<file path="src/rtl/bus_pkg.sv">
// Shared types and strobe decode for the multiplexed-bus machine-cycle sequencer.
package bus_pkg;

    typedef enum logic [2:0] {
        StIdle,
        StT1,
        StT2,
        StTw,
        StT3,
        StHold
    } bus_state_t;

    typedef enum logic [1:0] {
        KindMemRd = 2'b00,
        KindMemWr = 2'b01,
        KindIoRd  = 2'b10,
        KindIoWr  = 2'b11
    } req_kind_t;

    localparam logic [1:0] ST_FETCH = 2'b11;
    localparam logic [1:0] ST_READ  = 2'b10;
    localparam logic [1:0] ST_WRITE = 2'b01;
    localparam logic [1:0] ST_IDLE  = 2'b00;

    typedef struct packed {
        logic       ale;
        logic       rd_n;
        logic       wr_n;
        logic       iom_n;
        logic [1:0] status;
        logic       ad_oe;
        logic       hlda;
        logic       bus_float;
    } bus_strobe_t;

    function automatic logic kind_is_write(input req_kind_t kind);
        return (kind == KindMemWr) || (kind == KindIoWr);
    endfunction

    function automatic logic kind_is_io(input req_kind_t kind);
        return (kind == KindIoRd) || (kind == KindIoWr);
    endfunction

    // Pin strobes for a given machine-cycle state and latched request.
    function automatic bus_strobe_t bus_decode(input bus_state_t st, input req_kind_t kind,
                                               input logic fetch);
        bus_strobe_t s;
        logic        wr;
        wr          = kind_is_write(kind);
        s.ale       = 1'b0;
        s.rd_n      = 1'b1;
        s.wr_n      = 1'b1;
        s.iom_n     = 1'b0;
        s.status    = ST_IDLE;
        s.ad_oe     = 1'b0;
        s.hlda      = 1'b0;
        s.bus_float = 1'b0;
        case (st)
            StT1: begin
                s.ale   = 1'b1;
                s.ad_oe = 1'b1;
            end
            StT2, StTw, StT3: begin
                s.rd_n  = wr;
                s.wr_n  = !wr;
                s.ad_oe = wr;
            end
            StHold: begin
                s.hlda      = 1'b1;
                s.bus_float = 1'b1;
            end
            default: ;
        endcase
        if (st inside {StT1, StT2, StTw, StT3}) begin
            s.iom_n  = kind_is_io(kind);
            s.status = wr ? ST_WRITE : (fetch ? ST_FETCH : ST_READ);
        end
        return s;
    endfunction

endpackage

</file>
<file path="src/rtl/bus_wait_timer.sv">
// Wait-state counter with optional timeout; MAX_WAIT of zero disables the timeout.
module bus_wait_timer
    import bus_pkg::*;
#(
    parameter int unsigned MAX_WAIT = 0
) (
    input  logic clk,
    input  logic resetn_in,
    input  logic i_clear,
    input  logic i_count,
    output logic o_timeout
);

    localparam int unsigned CntW = (MAX_WAIT == 0) ? 1 : $clog2(MAX_WAIT + 1);
    localparam logic [CntW-1:0] CntMax = CntW'(MAX_WAIT);

    logic [CntW-1:0] r_cnt;
    logic [CntW-1:0] w_cnt_inc;

    assign w_cnt_inc = r_cnt + CntW'(1);

    always_ff @(posedge clk) begin
        if (!resetn_in) begin
            r_cnt <= '0;
        end else if (i_clear) begin
            r_cnt <= '0;
        end else if (i_count) begin
            r_cnt <= w_cnt_inc;
        end
    end

    // Fires in the TW cycle that would be wait state number MAX_WAIT.
    assign o_timeout = (MAX_WAIT != 0) && i_count && (w_cnt_inc == CntMax);

endmodule

</file>
<file path="src/rtl/bus_cycle_unit.sv">
// T1/T2/TW/T3 machine-cycle sequencer with READY waits, wait timeout and HOLD/HLDA release.
module bus_cycle_unit
    import bus_pkg::*;
#(
    parameter int unsigned ADDR_W   = 16,
    parameter int unsigned DATA_W   = 8,
    parameter int unsigned MAX_WAIT = 0
) (
    input  logic                     clk,
    input  logic                     resetn_in,
    input  logic                     req,
    input  logic [1:0]               req_kind,
    input  logic                     req_fetch,
    input  logic [ADDR_W-1:0]        req_addr,
    input  logic [DATA_W-1:0]        req_wdata,
    output logic                     req_ack,
    output logic                     rsp_valid,
    output logic [DATA_W-1:0]        rsp_rdata,
    output logic                     rsp_err,
    input  logic                     ready,
    input  logic                     hold,
    output logic                     hlda,
    output logic                     bus_float,
    output logic [ADDR_W-DATA_W-1:0] haddress,
    output logic [DATA_W-1:0]        ad_out,
    output logic                     ad_oe,
    input  logic [DATA_W-1:0]        ad_in,
    output logic                     ALE,
    output logic                     RDn,
    output logic                     WRn,
    output logic                     IOMn,
    output logic                     S1,
    output logic                     S0
);

    bus_state_t        r_state;
    bus_state_t        w_state_d;
    req_kind_t         r_kind;
    req_kind_t         w_kind_d;
    logic              r_fetch;
    logic              w_fetch_d;
    logic [ADDR_W-1:0] r_addr;
    logic [DATA_W-1:0] r_wdata;
    logic [DATA_W-1:0] w_addr_lo_d;
    logic [DATA_W-1:0] w_wdata_d;
    logic              r_err;
    logic              w_set_err;
    logic              w_timeout;
    logic              w_enter_t1;
    logic              w_in_tw;
    bus_strobe_t       r_strb;
    bus_strobe_t       w_strb_d;
    logic [DATA_W-1:0] r_ad_out;
    logic [DATA_W-1:0] w_ad_out_d;
    logic              r_rsp_valid;
    logic              r_rsp_err;
    logic [DATA_W-1:0] r_rsp_rdata;

    assign req_ack = req && !hold && ((r_state == StIdle) || (r_state == StT3));

    assign w_kind_d    = req_ack ? req_kind_t'(req_kind) : r_kind;
    assign w_fetch_d   = req_ack ? (req_fetch && (req_kind == 2'b00)) : r_fetch;
    assign w_addr_lo_d = req_ack ? req_addr[DATA_W-1:0] : r_addr[DATA_W-1:0];
    assign w_wdata_d   = req_ack ? req_wdata : r_wdata;

    assign w_in_tw    = (r_state == StTw);
    assign w_enter_t1 = (w_state_d == StT1);

    bus_wait_timer #(
        .MAX_WAIT(MAX_WAIT)
    ) u_wait_timer (
        .clk      (clk),
        .resetn_in(resetn_in),
        .i_clear  (w_enter_t1),
        .i_count  (w_in_tw),
        .o_timeout(w_timeout)
    );

    always_comb begin
        w_state_d = r_state;
        w_set_err = 1'b0;
        case (r_state)
            StIdle: begin
                if (hold) begin
                    w_state_d = StHold;
                end else if (req) begin
                    w_state_d = StT1;
                end
            end
            StT1: w_state_d = StT2;
            StT2: w_state_d = ready ? StT3 : StTw;
            StTw: begin
                if (ready) begin
                    w_state_d = StT3;
                end else if (w_timeout) begin
                    w_state_d = StT3;
                    w_set_err = 1'b1;
                end
            end
            // HOLD raised earlier in the cycle is only honoured here.
            StT3: begin
                if (hold) begin
                    w_state_d = StHold;
                end else if (req) begin
                    w_state_d = StT1;
                end else begin
                    w_state_d = StIdle;
                end
            end
            StHold: begin
                if (!hold) begin
                    w_state_d = StIdle;
                end
            end
            default: w_state_d = StIdle;
        endcase
    end

    // Outputs are decoded from the next state so they register alongside it.
    always_comb begin
        w_strb_d   = bus_decode(w_state_d, w_kind_d, w_fetch_d);
        w_ad_out_d = '0;
        if (w_state_d == StT1) begin
            w_ad_out_d = w_addr_lo_d;
        end else if (w_strb_d.ad_oe) begin
            w_ad_out_d = w_wdata_d;
        end
    end

    always_ff @(posedge clk) begin
        if (!resetn_in) begin
            r_state     <= StIdle;
            r_kind      <= KindMemRd;
            r_fetch     <= 1'b0;
            r_addr      <= '0;
            r_wdata     <= '0;
            r_err       <= 1'b0;
            r_strb      <= bus_decode(StIdle, KindMemRd, 1'b0);
            r_ad_out    <= '0;
            r_rsp_valid <= 1'b0;
            r_rsp_err   <= 1'b0;
            r_rsp_rdata <= '0;
        end else begin
            r_state <= w_state_d;
            r_kind  <= w_kind_d;
            r_fetch <= w_fetch_d;
            if (req_ack) begin
                r_addr  <= req_addr;
                r_wdata <= req_wdata;
            end
            if (w_enter_t1) begin
                r_err <= 1'b0;
            end else if (w_set_err) begin
                r_err <= 1'b1;
            end
            r_strb      <= w_strb_d;
            r_ad_out    <= w_ad_out_d;
            r_rsp_valid <= (r_state == StT3);
            r_rsp_err   <= (r_state == StT3) && r_err;
            if ((r_state == StT3) && !kind_is_write(r_kind)) begin
                r_rsp_rdata <= ad_in;
            end
        end
    end

    assign rsp_valid = r_rsp_valid;
    assign rsp_err   = r_rsp_err;
    assign rsp_rdata = r_rsp_rdata;
    assign haddress  = r_addr[ADDR_W-1:DATA_W];
    assign ad_out    = r_ad_out;
    assign ad_oe     = r_strb.ad_oe;
    assign ALE       = r_strb.ale;
    assign RDn       = r_strb.rd_n;
    assign WRn       = r_strb.wr_n;
    assign IOMn      = r_strb.iom_n;
    assign S1        = r_strb.status[1];
    assign S0        = r_strb.status[0];
    assign hlda      = r_strb.hlda;
    assign bus_float = r_strb.bus_float;

endmodule

</file>
<file path="config.mk">
export PLATFORM = asap7
export DESIGN_NAME = bus_cycle_unit
export DESIGN_NICKNAME = d
export VERILOG_FILES = /design/src/rtl/bus_pkg.sv /design/src/rtl/bus_wait_timer.sv /design/src/rtl/bus_cycle_unit.sv
export SDC_FILE = /design/constraint.sdc
export NUM_CORES = 1
export LEC_CHECK = 0
export BUFFER_PORTS_ARGS = -buffer_cell BUFx2_ASAP7_75t_R
export CORE_ASPECT_RATIO = 1.1
export CORE_MARGIN = 1
export CORE_UTILIZATION = 55
export CORNER = WC
export CTS_CLUSTER_DIAMETER = 40
export DETAILED_ROUTE_END_ITERATION = 6
export GPL_ROUTABILITY_DRIVEN = 1
export GPL_TIMING_DRIVEN = 0
export HOLD_SLACK_MARGIN = 6.0
export MAX_ROUTING_LAYER = M5
export PLACE_DENSITY = 0.95
export SLEW_MARGIN = 10
export SYNTH_ARGS = -nofsm -noshare
export SYNTH_HDL_FRONTEND = slang
export SYNTH_SLANG_ARGS = --single-unit
</file>
<file path="constraint.sdc">
# times in ps, capacitances in fF
create_clock -name clk -period 920 [get_ports clk]
set_clock_uncertainty 15 [all_clocks]
set_input_delay 92 -clock clk [delete_from_list [all_inputs] [get_ports clk]]
set_output_delay 92 -clock clk [all_outputs]
set_load 10 [all_outputs]
</file>
==> reports/metrics.csv, run 1 <==
metric,value,unit
yosys-top-cells-count,"47 x DFFHQNx1, 41 x INVx1, 30 x NAND2x1",
post_dp_cell_area,36.87,sq um
ant_nets,0,
synth_top_cell_area_share,0.4592,
yosysWarnings,1,
ys_types,20,
port-buffer-count,74,
async_flop_share,0,
cap_viol_max_count,0,
instances_no_fill,378,
drive_above_1_share,0.5435,
ys.flop_type,DFFHQNx1,
start_kind,flop,
overflow,0,
p_leak,513.6,nW
synth_area_leader_cell,DFFHQNx1,
cp.required,813,ps
grt_pass1_vias,2033,
via_count,2078,
clk_latency,81,ps
grt_max_degree,15,
syn_avg_cell_area,0.1244,sq um
cts.path.max_buffers,2,
synth_most_common_cell,DFFHQNx1,
drc,0,
drt_iter0_markers,51,
cts_hold_buf,0,
std_cell_rows,28,
fin_crit_sh,0.6416,
root_buffer,BUFx2,
cts_setup_buffers,0,
rsz0062_at_grt,false,
fmax,1694,MHz
tritoncts,done,
arrival,483,ps
grt.m2_usage,0.1490,
use_m4,0.03093,
place_inst,370,
setup.worst_path.start,r_state[1],
synth_seq_cells,47,
clk_pin_slew,61,ps
fill_cells,289,
gr-max-usage-layer,M2,
slew_headroom,0.7449,
wl_per_cell,1.299,um
cts_sinks,47,
end_kind,output port,
final.setup.tns,0,ps
synthTopCellsByArea,"DFFHQNx1 46%, OA211x2 11%, NAND2x1 8.8%",
num-nets-final,361,
die_width,9.023,um
n_antenna_cell,0,
area_growth,26.09,%
dr.pass1.iters,3,
synth_cells,240,
place.gp.congestion,0.5665,
cts_buffers,5,
power_density,3073,nW/um^2
worstPathMaxFanout,10,
tightestPinTransition,81.63,ps
core_area,52.66,sq um
io_pins,76,
ys_seq_area_frac,0.4592,
syn_area,29.85,sq um
grt_use_total,0.09649,
outcome,finished clean,
fin_area,37.63,sq um
use_m3,0.1407,
critPathKind,flop to output port,
grt_pass1_wl,843,um
hold_path.startpoint,req_addr[7],
htree_num_levels,2,
die_area,87.75,sq um
setup_violations,0,
period_minus_slack,590.2,ps
dp.final_hpwl,402,um
slew_violations,0,
finalHoldViolCount,0,
start_util,0.5667,
die_h,9.725,um
ir_worst_vdd,0.8783,mV
drt_wl_total,491,um
hold_class,input pin to flop,
synth_nets,280,
hold_slack,21.95,ps
cts_resized,0,
reg2reg_from,r_state[1],
viasPerCell,5.497,
layer usage:
layer  share of wire  up-vias  wire length (um)
M7                 0        -                 0
M3              0.46      114               228
M5             0.077        0                38
M6                 0        0                 0
M2              0.36     1024               177
M4             0.094       52                46
M1                 -      888                 -
cell type report:
| cell class | instances | area, sq um | area share |
|---|---|---|---|
| plain buffers | 44 | 3.703 | 0.09841 |
| clock buffers | 7 | 0.6853 | 0.01821 |
| clock inverters | 1 | 0.07290 | 0.001937 |
| inverters | 42 | 1.852 | 0.04921 |
| multi-input cells | 106 | 10.54 | 0.2801 |
| flip-flops and latches | 47 | 13.71 | 0.3642 |
| well taps | 56 | 1.633 | 0.04339 |
| tie cells | 1 | 0.04374 | 0.001162 |
| repair buffers | 74 | 5.395 | 0.1434 |
state kept, by name, indices dropped and copies added, names as in the netlist, 2 cells and up:
name,cells
ad_out,8
r_addr,8
r_wdata,8
rsp_rdata,8
r_state,3
r_kind,2
kinds of logic after synthesis:
group,after synthesis,share of synthesized area
buffers and inverters,86,0.1861
and+or+nand+nor,59,0.1749
AOI/OAI and AO/OA,47,0.1783
DFF,47,0.4592
other,1,0.001466
cell usage in the layout (no fill, tap or decap):
cell	n
INVx1	41
DFFHQNx1	47
AND2x2	4
BUFx10	1
AOI21x1	9
BUFx6f	2
OA21x2	5
AND3x1	2
OR3x2	1
OR2x2	9
NAND2x1	30
AO21x1	3
TIELOx1	1
BUFx4f	3
INVx2	1
INVx3	1
BUFx3	18
BUFx2	101
OR3x1	10
AND4x1	3
OAI21x1	1
OA211x2	29
critical path, cell delays in order, from the launching register on:
cell and delay (ps):
DFFHQNx1 116, NAND2x1 38, OR3x2 74, INVx2 27, BUFx6f 35, BUFx4f 41, BUFx2 66
power by group:
group	internal (W)	leakage (nW)	switching, W	total, W
Sequential	0.0000536	126	0.00000222	0.0000559
Combinational	0.0000146	376	0.0000206	0.0000356
Clock	0.00000988	11.9	0.0000142	0.0000241
Total	0.0000780	514	0.0000371	0.000116
per-stage QoR:
| step | total power, W | util | setup slack [ps] |
|---|---|---|---|
| global placement | 0.00009323 | 0.7002 | 436.8 |
| finish | 0.0001156 | 0.7146 | 329.8 |
| CTS | 0.0001162 | 0.7146 | 330.8 |
| global route | 0.0001191 | 0.7146 | 312.5 |
| floorplan | 0.00008632 | - | 509.3 |
| detailed placement | 0.00009358 | 0.7002 | 434.3 |
final timing paths:
path                                   end  slack (ps)  cells after the start
worst min register to register   rsp_valid          77                      1
worst max-delay path               req_ack         330                      6
worst min-delay path             ad_out[7]          22                      3
worst max register to register  r_wdata[7]         504                      6
(Power assumes the default switching activity.)
==> run 2: changes to the inputs <==
--- a/config.mk
+++ b/config.mk
@@ -8,7 +8,7 @@
 export BUFFER_PORTS_ARGS = -buffer_cell BUFx2_ASAP7_75t_R
 export CORE_ASPECT_RATIO = 1.1
 export CORE_MARGIN = 1
-export CORE_UTILIZATION = 55
+export CORE_UTILIZATION = 46
 export CORNER = WC
 export CTS_CLUSTER_DIAMETER = 40
 export DETAILED_ROUTE_END_ITERATION = 6
@@ -16,7 +16,7 @@
 export GPL_TIMING_DRIVEN = 0
 export HOLD_SLACK_MARGIN = 6.0
 export MAX_ROUTING_LAYER = M5
-export PLACE_DENSITY = 0.95
+export PLACE_DENSITY = 0.89
 export SLEW_MARGIN = 10
 export SYNTH_ARGS = -nofsm -noshare
 export SYNTH_HDL_FRONTEND = slang
==> constraint.sdc (replaced) <==
# times in ps, capacitances in fF
create_clock -name clk -period 510 [get_ports clk]
set_clock_uncertainty 15 [all_clocks]
set_input_delay 51 -clock clk [delete_from_list [all_inputs] [get_ports clk]]
set_output_delay 51 -clock clk [all_outputs]
set_load 10 [all_outputs]
==> reports/metrics.csv, run 2 (synthesized netlist as in run 1, its figures left out) <==
metric,value,unit,change
root_buffer,BUFx2,,
port-buffer-count,74,,unchanged
ant_nets,0,,unchanged
slowest_delay,96,ps,-20 ps
fill_cells,324,,+12%
ir_worst_vdd,1.331,mV,+51%
p_leak,533.6,nW,+3.9%
drt_iter0_markers,18,,-65%
num-nets-final,382,,+5.8%
die_width,9.680,um,+7.3%
rsz0062_at_grt,false,,
drive_above_1_share,0.5702,,+0.02670
arrival,399,ps,-85 ps
drt_wl_total,545,um,+11%
crit_buf_inv,3,,-1
tritoncts,done,,
start_util,0.4839,,-0.08279
clk_pin_slew,59,ps,-2 ps
route.m3.wl,254,um,+11%
cts_sinks,47,,unchanged
wl_per_cell,1.356,um,+4.4%
grt_max_degree,14,,-1
outcome,finished clean,,
via_count,2142,,+3.1%
reg2reg_slack,111,ps,-393 ps
setup_violations,0,,unchanged
cp.required,444,ps,-369 ps
worstPathMaxFanout,19,,+9
period_minus_slack,464.6,ps,
dp.final_hpwl,419.8,um,+4.4%
fin_util,0.6362,,-0.07839
cp_common_cell,BUFx6f,,
std_cell_rows,30,,+7.1%
final_cell_mix,"122 x BUFx2, 47 x DFFHQNx1, 41 x INVx1",,
cts.path.max_buffers,2,,unchanged
final_common_cell,BUFx2,,
power_density,5340,nW/um^2,+74%
slew_violations,0,,unchanged
area_growth,31.46,%,
cpLargestDelayFamily,buffers and inverters,,
final.setup.tns,0,ps,unchanged
end_kind,output port,,
critPathKind,flop to output port,,
dr.pass1.iters,4,,+1
die_h,10.45,um,+7.4%
fin_crit_sh,0.9109,,
hold_class,input pin to flop,,
cp_slowest_cell,DFFHQNx1,,
core_area,61.67,sq um,+17%
m2_length,211,um,+19%
htree_num_levels,2,,unchanged
overflow,0,,unchanged
cap_viol_max_count,0,,unchanged
grt_pass1_vias,2051,,+0.89%
slew_headroom,0.7402,,-0.004680
start_kind,flop,,
wl_m4,47,um,+2.2%
tightestPinTransition,83.13,ps,+1.498 ps
clk_latency,81,ps,about the same
viasPerCell,5.328,,-3.1%
die_area,101.1,sq um,+15%
path_cells,NAND2x1 -> OR3x2 -> INVx2 -> BUFx6f -> BUFx6f,,
grt_pass1_wl,892,um,+5.8%
n_antenna_cell,0,,unchanged
fmax,2153,MHz,
cts_buffers,5,,unchanged
place.gp.congestion,0.5673,,+0.14%
drc,0,,unchanged
io_pins,76,,unchanged
finalHoldViolCount,0,,unchanged
grt_use_total,0.08929,,-0.007204
[run 2: changes by cell type in the layout (fill, tap and decap cells not counted), sizes merged]
cell	change
BUF	+21
INV	-1
[run 2: power by group]
group / leakage (nW) / internal (W) / total [W] / switching (W)
Clock: 10.8 / 0.0000171 / 0.0000421 / 0.0000250
Sequential: 126 / 0.0000966 / 0.000100 / 0.00000361
Combinational: 397 / 0.0000282 / 0.0000671 / 0.0000385
[run 2: area by class of cell]
cell class                      count  area, sq um  share of cell area
Tie cell                            1      0.04374            0.001115
Inverter                           42        1.852             0.04719
Tap cell                           60        1.750             0.04459
Buffer                             43        3.587             0.09142
Sequential cell                    47        13.71              0.3493
Timing Repair Buffer               96        7.071              0.1802
Clock buffer                        7       0.6853             0.01747
Multi-Input combinational cell    106        10.54              0.2687
[run 2: layer usage]
metal,part of all wire,track usage
M2,0.39,0.1428
M3,0.47,0.1348
M4,0.086,0.02670
M5,0.059,0.03188
M6,0,-
M7,0,-
[run 2: final timing paths]
path               from   endpoint  cells past startpoint
max          r_state[1]    req_ack                      5
max reg2reg  r_state[1]  ad_out[2]                      7
min reg2reg  r_wdata[0]  ad_out[0]                      2
min           resetn_in       hlda                      3
[run 2: timing repair]
item / in CTS / in global routing
gates resized for setup: 1 / 2
endpoints found under the setup margin: 1 / 1
hold buffers: 15 / 5
hold endpoints to repair: 12 / 5
setup buffers: 2 / 0
gates cloned: 0 / 0
[run 2: metrics by stage]
| stage | instances | instance area [sq um] | setup WS (ps) | power [W] | hold WS (ps) |
|---|---|---|---|---|---|
| floorplan | 240 | 29.85 | 119.6 | 0.0001554 | 50.78 |
| global placement | 374 | 36.99 | 67.03 | 0.0001679 | 78.53 |
| detailed placement | 374 | 36.99 | 64.02 | 0.0001686 | 79.17 |
| CTS | 398 | 38.93 | 4.529 | 0.0002101 | 6.528 |
| global route | 402 | 39.23 | 30.11 | 0.0002158 | 9.792 |
| finish | 402 | 39.23 | 45.43 | 0.0002095 | 13.30 |
[run 2: tightest hold or removal path: stages]
cell	delay (ps)
BUFx2	34
AND3x1	30
OA21x2	24
==> run 3: changes to the inputs <==
--- a/config.mk
+++ b/config.mk
@@ -6,7 +6,7 @@
 export NUM_CORES = 1
 export LEC_CHECK = 0
 export BUFFER_PORTS_ARGS = -buffer_cell BUFx2_ASAP7_75t_R
-export CORE_ASPECT_RATIO = 1.1
+export CORE_ASPECT_RATIO = 0.75
 export CORE_MARGIN = 1
 export CORE_UTILIZATION = 46
 export CORNER = WC
==> reports/metrics.csv, run 3 (synthesized netlist as in run 1, its figures left out) <==
metric,value,unit,change
root_buffer,BUFx2,,
overflow,0,,unchanged
end_kind,output port,,
slew_violations,0,,unchanged
power.share.sequential,0.450,,-0.029
cp.required,444,ps,about the same
arrival,407,ps,+8 ps
final_common_cell,BUFx2,,
die_area,101.4,sq um,+0.28%
num-nets-final,384,,+0.52%
wl_per_cell,1.430,um,+5.5%
hold_slack,10.25,ps,-3.052 ps
die_width,11.30,um,+17%
intPower,0.0001522,W,+7.3%
clk_pin_slew,69,ps,+10 ps
cp_common_cell,BUFx6f,,
path_cells,NAND2x1 -> OR3x2 -> INVx2 -> BUFx6f -> BUFx6f,,
setup_violations,0,,unchanged
p_leak,542.9,nW,+1.7%
fin_crit_sh,0.9271,,+0.01617
fmax,2115,MHz,-1.7%
drt_iter0_markers,20,,+2
io_pins,76,,unchanged
ant_nets,0,,unchanged
final.setup.tns,0,ps,unchanged
core_area,62.33,sq um,+1.1%
die_h,8.975,um,-14%
place.gp.congestion,0.6068,,+7.0%
outcome,finished clean,,
start_kind,flop,,
slew_headroom,0.7403,,about the same
htree_num_levels,2,,unchanged
area_growth,32.10,%,
n_antenna_cell,0,,unchanged
cp_slowest_cell,DFFHQNx1,,
cts.path.max_buffers,2,,unchanged
grt_use_total,0.09457,,+0.005281
cpLargestDelayFamily,buffers and inverters,,
critPathKind,flop to output port,,
grt_pass1_vias,2207,,+7.6%
final_cell_mix,"124 x BUFx2, 47 x DFFHQNx1, 41 x INVx1",,
clkPwrFrac,0.248,,+0.047
p_sw,0.00007026,W,+4.8%
cts_sinks,47,,unchanged
start_util,0.4788,,-0.005101
crit_buf_inv,3,,unchanged
p_comb_frac,0.301,,-0.019
period_minus_slack,472.8,ps,+8.248 ps
cts_buffers,5,,unchanged
drc,0,,unchanged
power_density,5657,nW/um^2,+5.9%
clk_latency,85,ps,+4 ps
std_cell_rows,25,,-17%
viasPerCell,5.638,,+5.8%
rsz0062_at_grt,false,,
port-buffer-count,74,,unchanged
slowest_delay,100,ps,+4 ps
worstPathMaxFanout,19,,unchanged
dp.final_hpwl,432.6,um,+3.0%
tightestPinTransition,83.11,ps,-0.02187 ps
drive_above_1_share,0.5739,,+0.003738
tritoncts,done,,
cap_viol_max_count,0,,unchanged
finalHoldViolCount,0,,unchanged
via_count,2227,,+4.0%
hold_class,input pin to flop,,
ir_worst_vdd,2.034,mV,+53%
drt_wl_total,565,um,+3.7%
swShare,0.3150,,-0.005104
grt_pass1_wl,931,um,+4.4%
dr.pass1.iters,4,,unchanged
grt_max_degree,16,,+2
## run 3: cell types whose count changed in the layout (fill, tap and decap cells not counted), sizes merged
cell  delta
INV      +1
BUF      +2
## run 3: layer usage
metal / vias up / track usage / wire length [um]
M2: 1133 / 0.1514 / 222
M1: 934 / - / -
M7: - / - / 0
M6: 0 / - / 0
M5: 0 / 0.03313 / 35
M4: 36 / 0.03493 / 57
M3: 124 / 0.1378 / 250
## run 3: cell type report
cell class              instances  area [sq um]
tie cells                       1       0.04374
well taps                      50         1.458
flip-flops and latches         47         13.71
repair buffers                 98         7.217
clock inverters                 1        0.1021
plain buffers                  43         3.587
multi-input cells             106         10.54
fillers                       327         22.91
inverters                      42         1.852
clock buffers                   7        0.9185
## run 3: repair_timing
action                                  4_1_cts  5_1_grt
endpoints found under the setup margin        1        1
endpoints found under the hold margin        13        1
hold buffers                                 21        1
resized for setup                             2        1
setup buffers                                 2        0
## run 3: power groups by stage
stage                     Combinational, W  Sequential [W]   Clock, W
after floorplan                  0.0000515        0.000104          0
after global placement           0.0000636        0.000104          0
after detailed placement         0.0000643        0.000104          0
after CTS                        0.0000676        0.000100  0.0000559
after global routing             0.0000699        0.000101  0.0000585
final                            0.0000672        0.000100  0.0000554
## run 3: through the flow
stage / setup slack [ps] / area (sq um) / cells / util / total power, W
final: 37.18 / 39.42 / 395 / 0.6325 / 0.0002230
after global routing: 19.63 / 39.42 / 395 / 0.6325 / 0.0002292
after CTS: 0.3510 / 39.44 / 395 / 0.6327 / 0.0002240
after global placement: 67.44 / 36.70 / 364 / 0.5888 / 0.0001680
after detailed placement: 65.45 / 36.70 / 364 / 0.5888 / 0.0001686
after floorplan: 119.6 / 29.85 / 240 / - / 0.0001554
## run 3: worst paths after layout
check | from | to | cells past startpoint | slack [ps]
setup / recovery | r_state[1] | req_ack | 5 | 37
hold / removal | req_kind[1] | r_fetch | 4 | 10
setup reg to reg | r_state[1] | ad_out[3] | 7 | 109
hold reg to reg | r_wdata[6] | ad_out[6] | 2 | 79
## run 3: tightest hold or removal path, stage by stage
cell,delay (ps)
BUFx2,22
INVx1,13
AND4x1,23
OA21x2,34
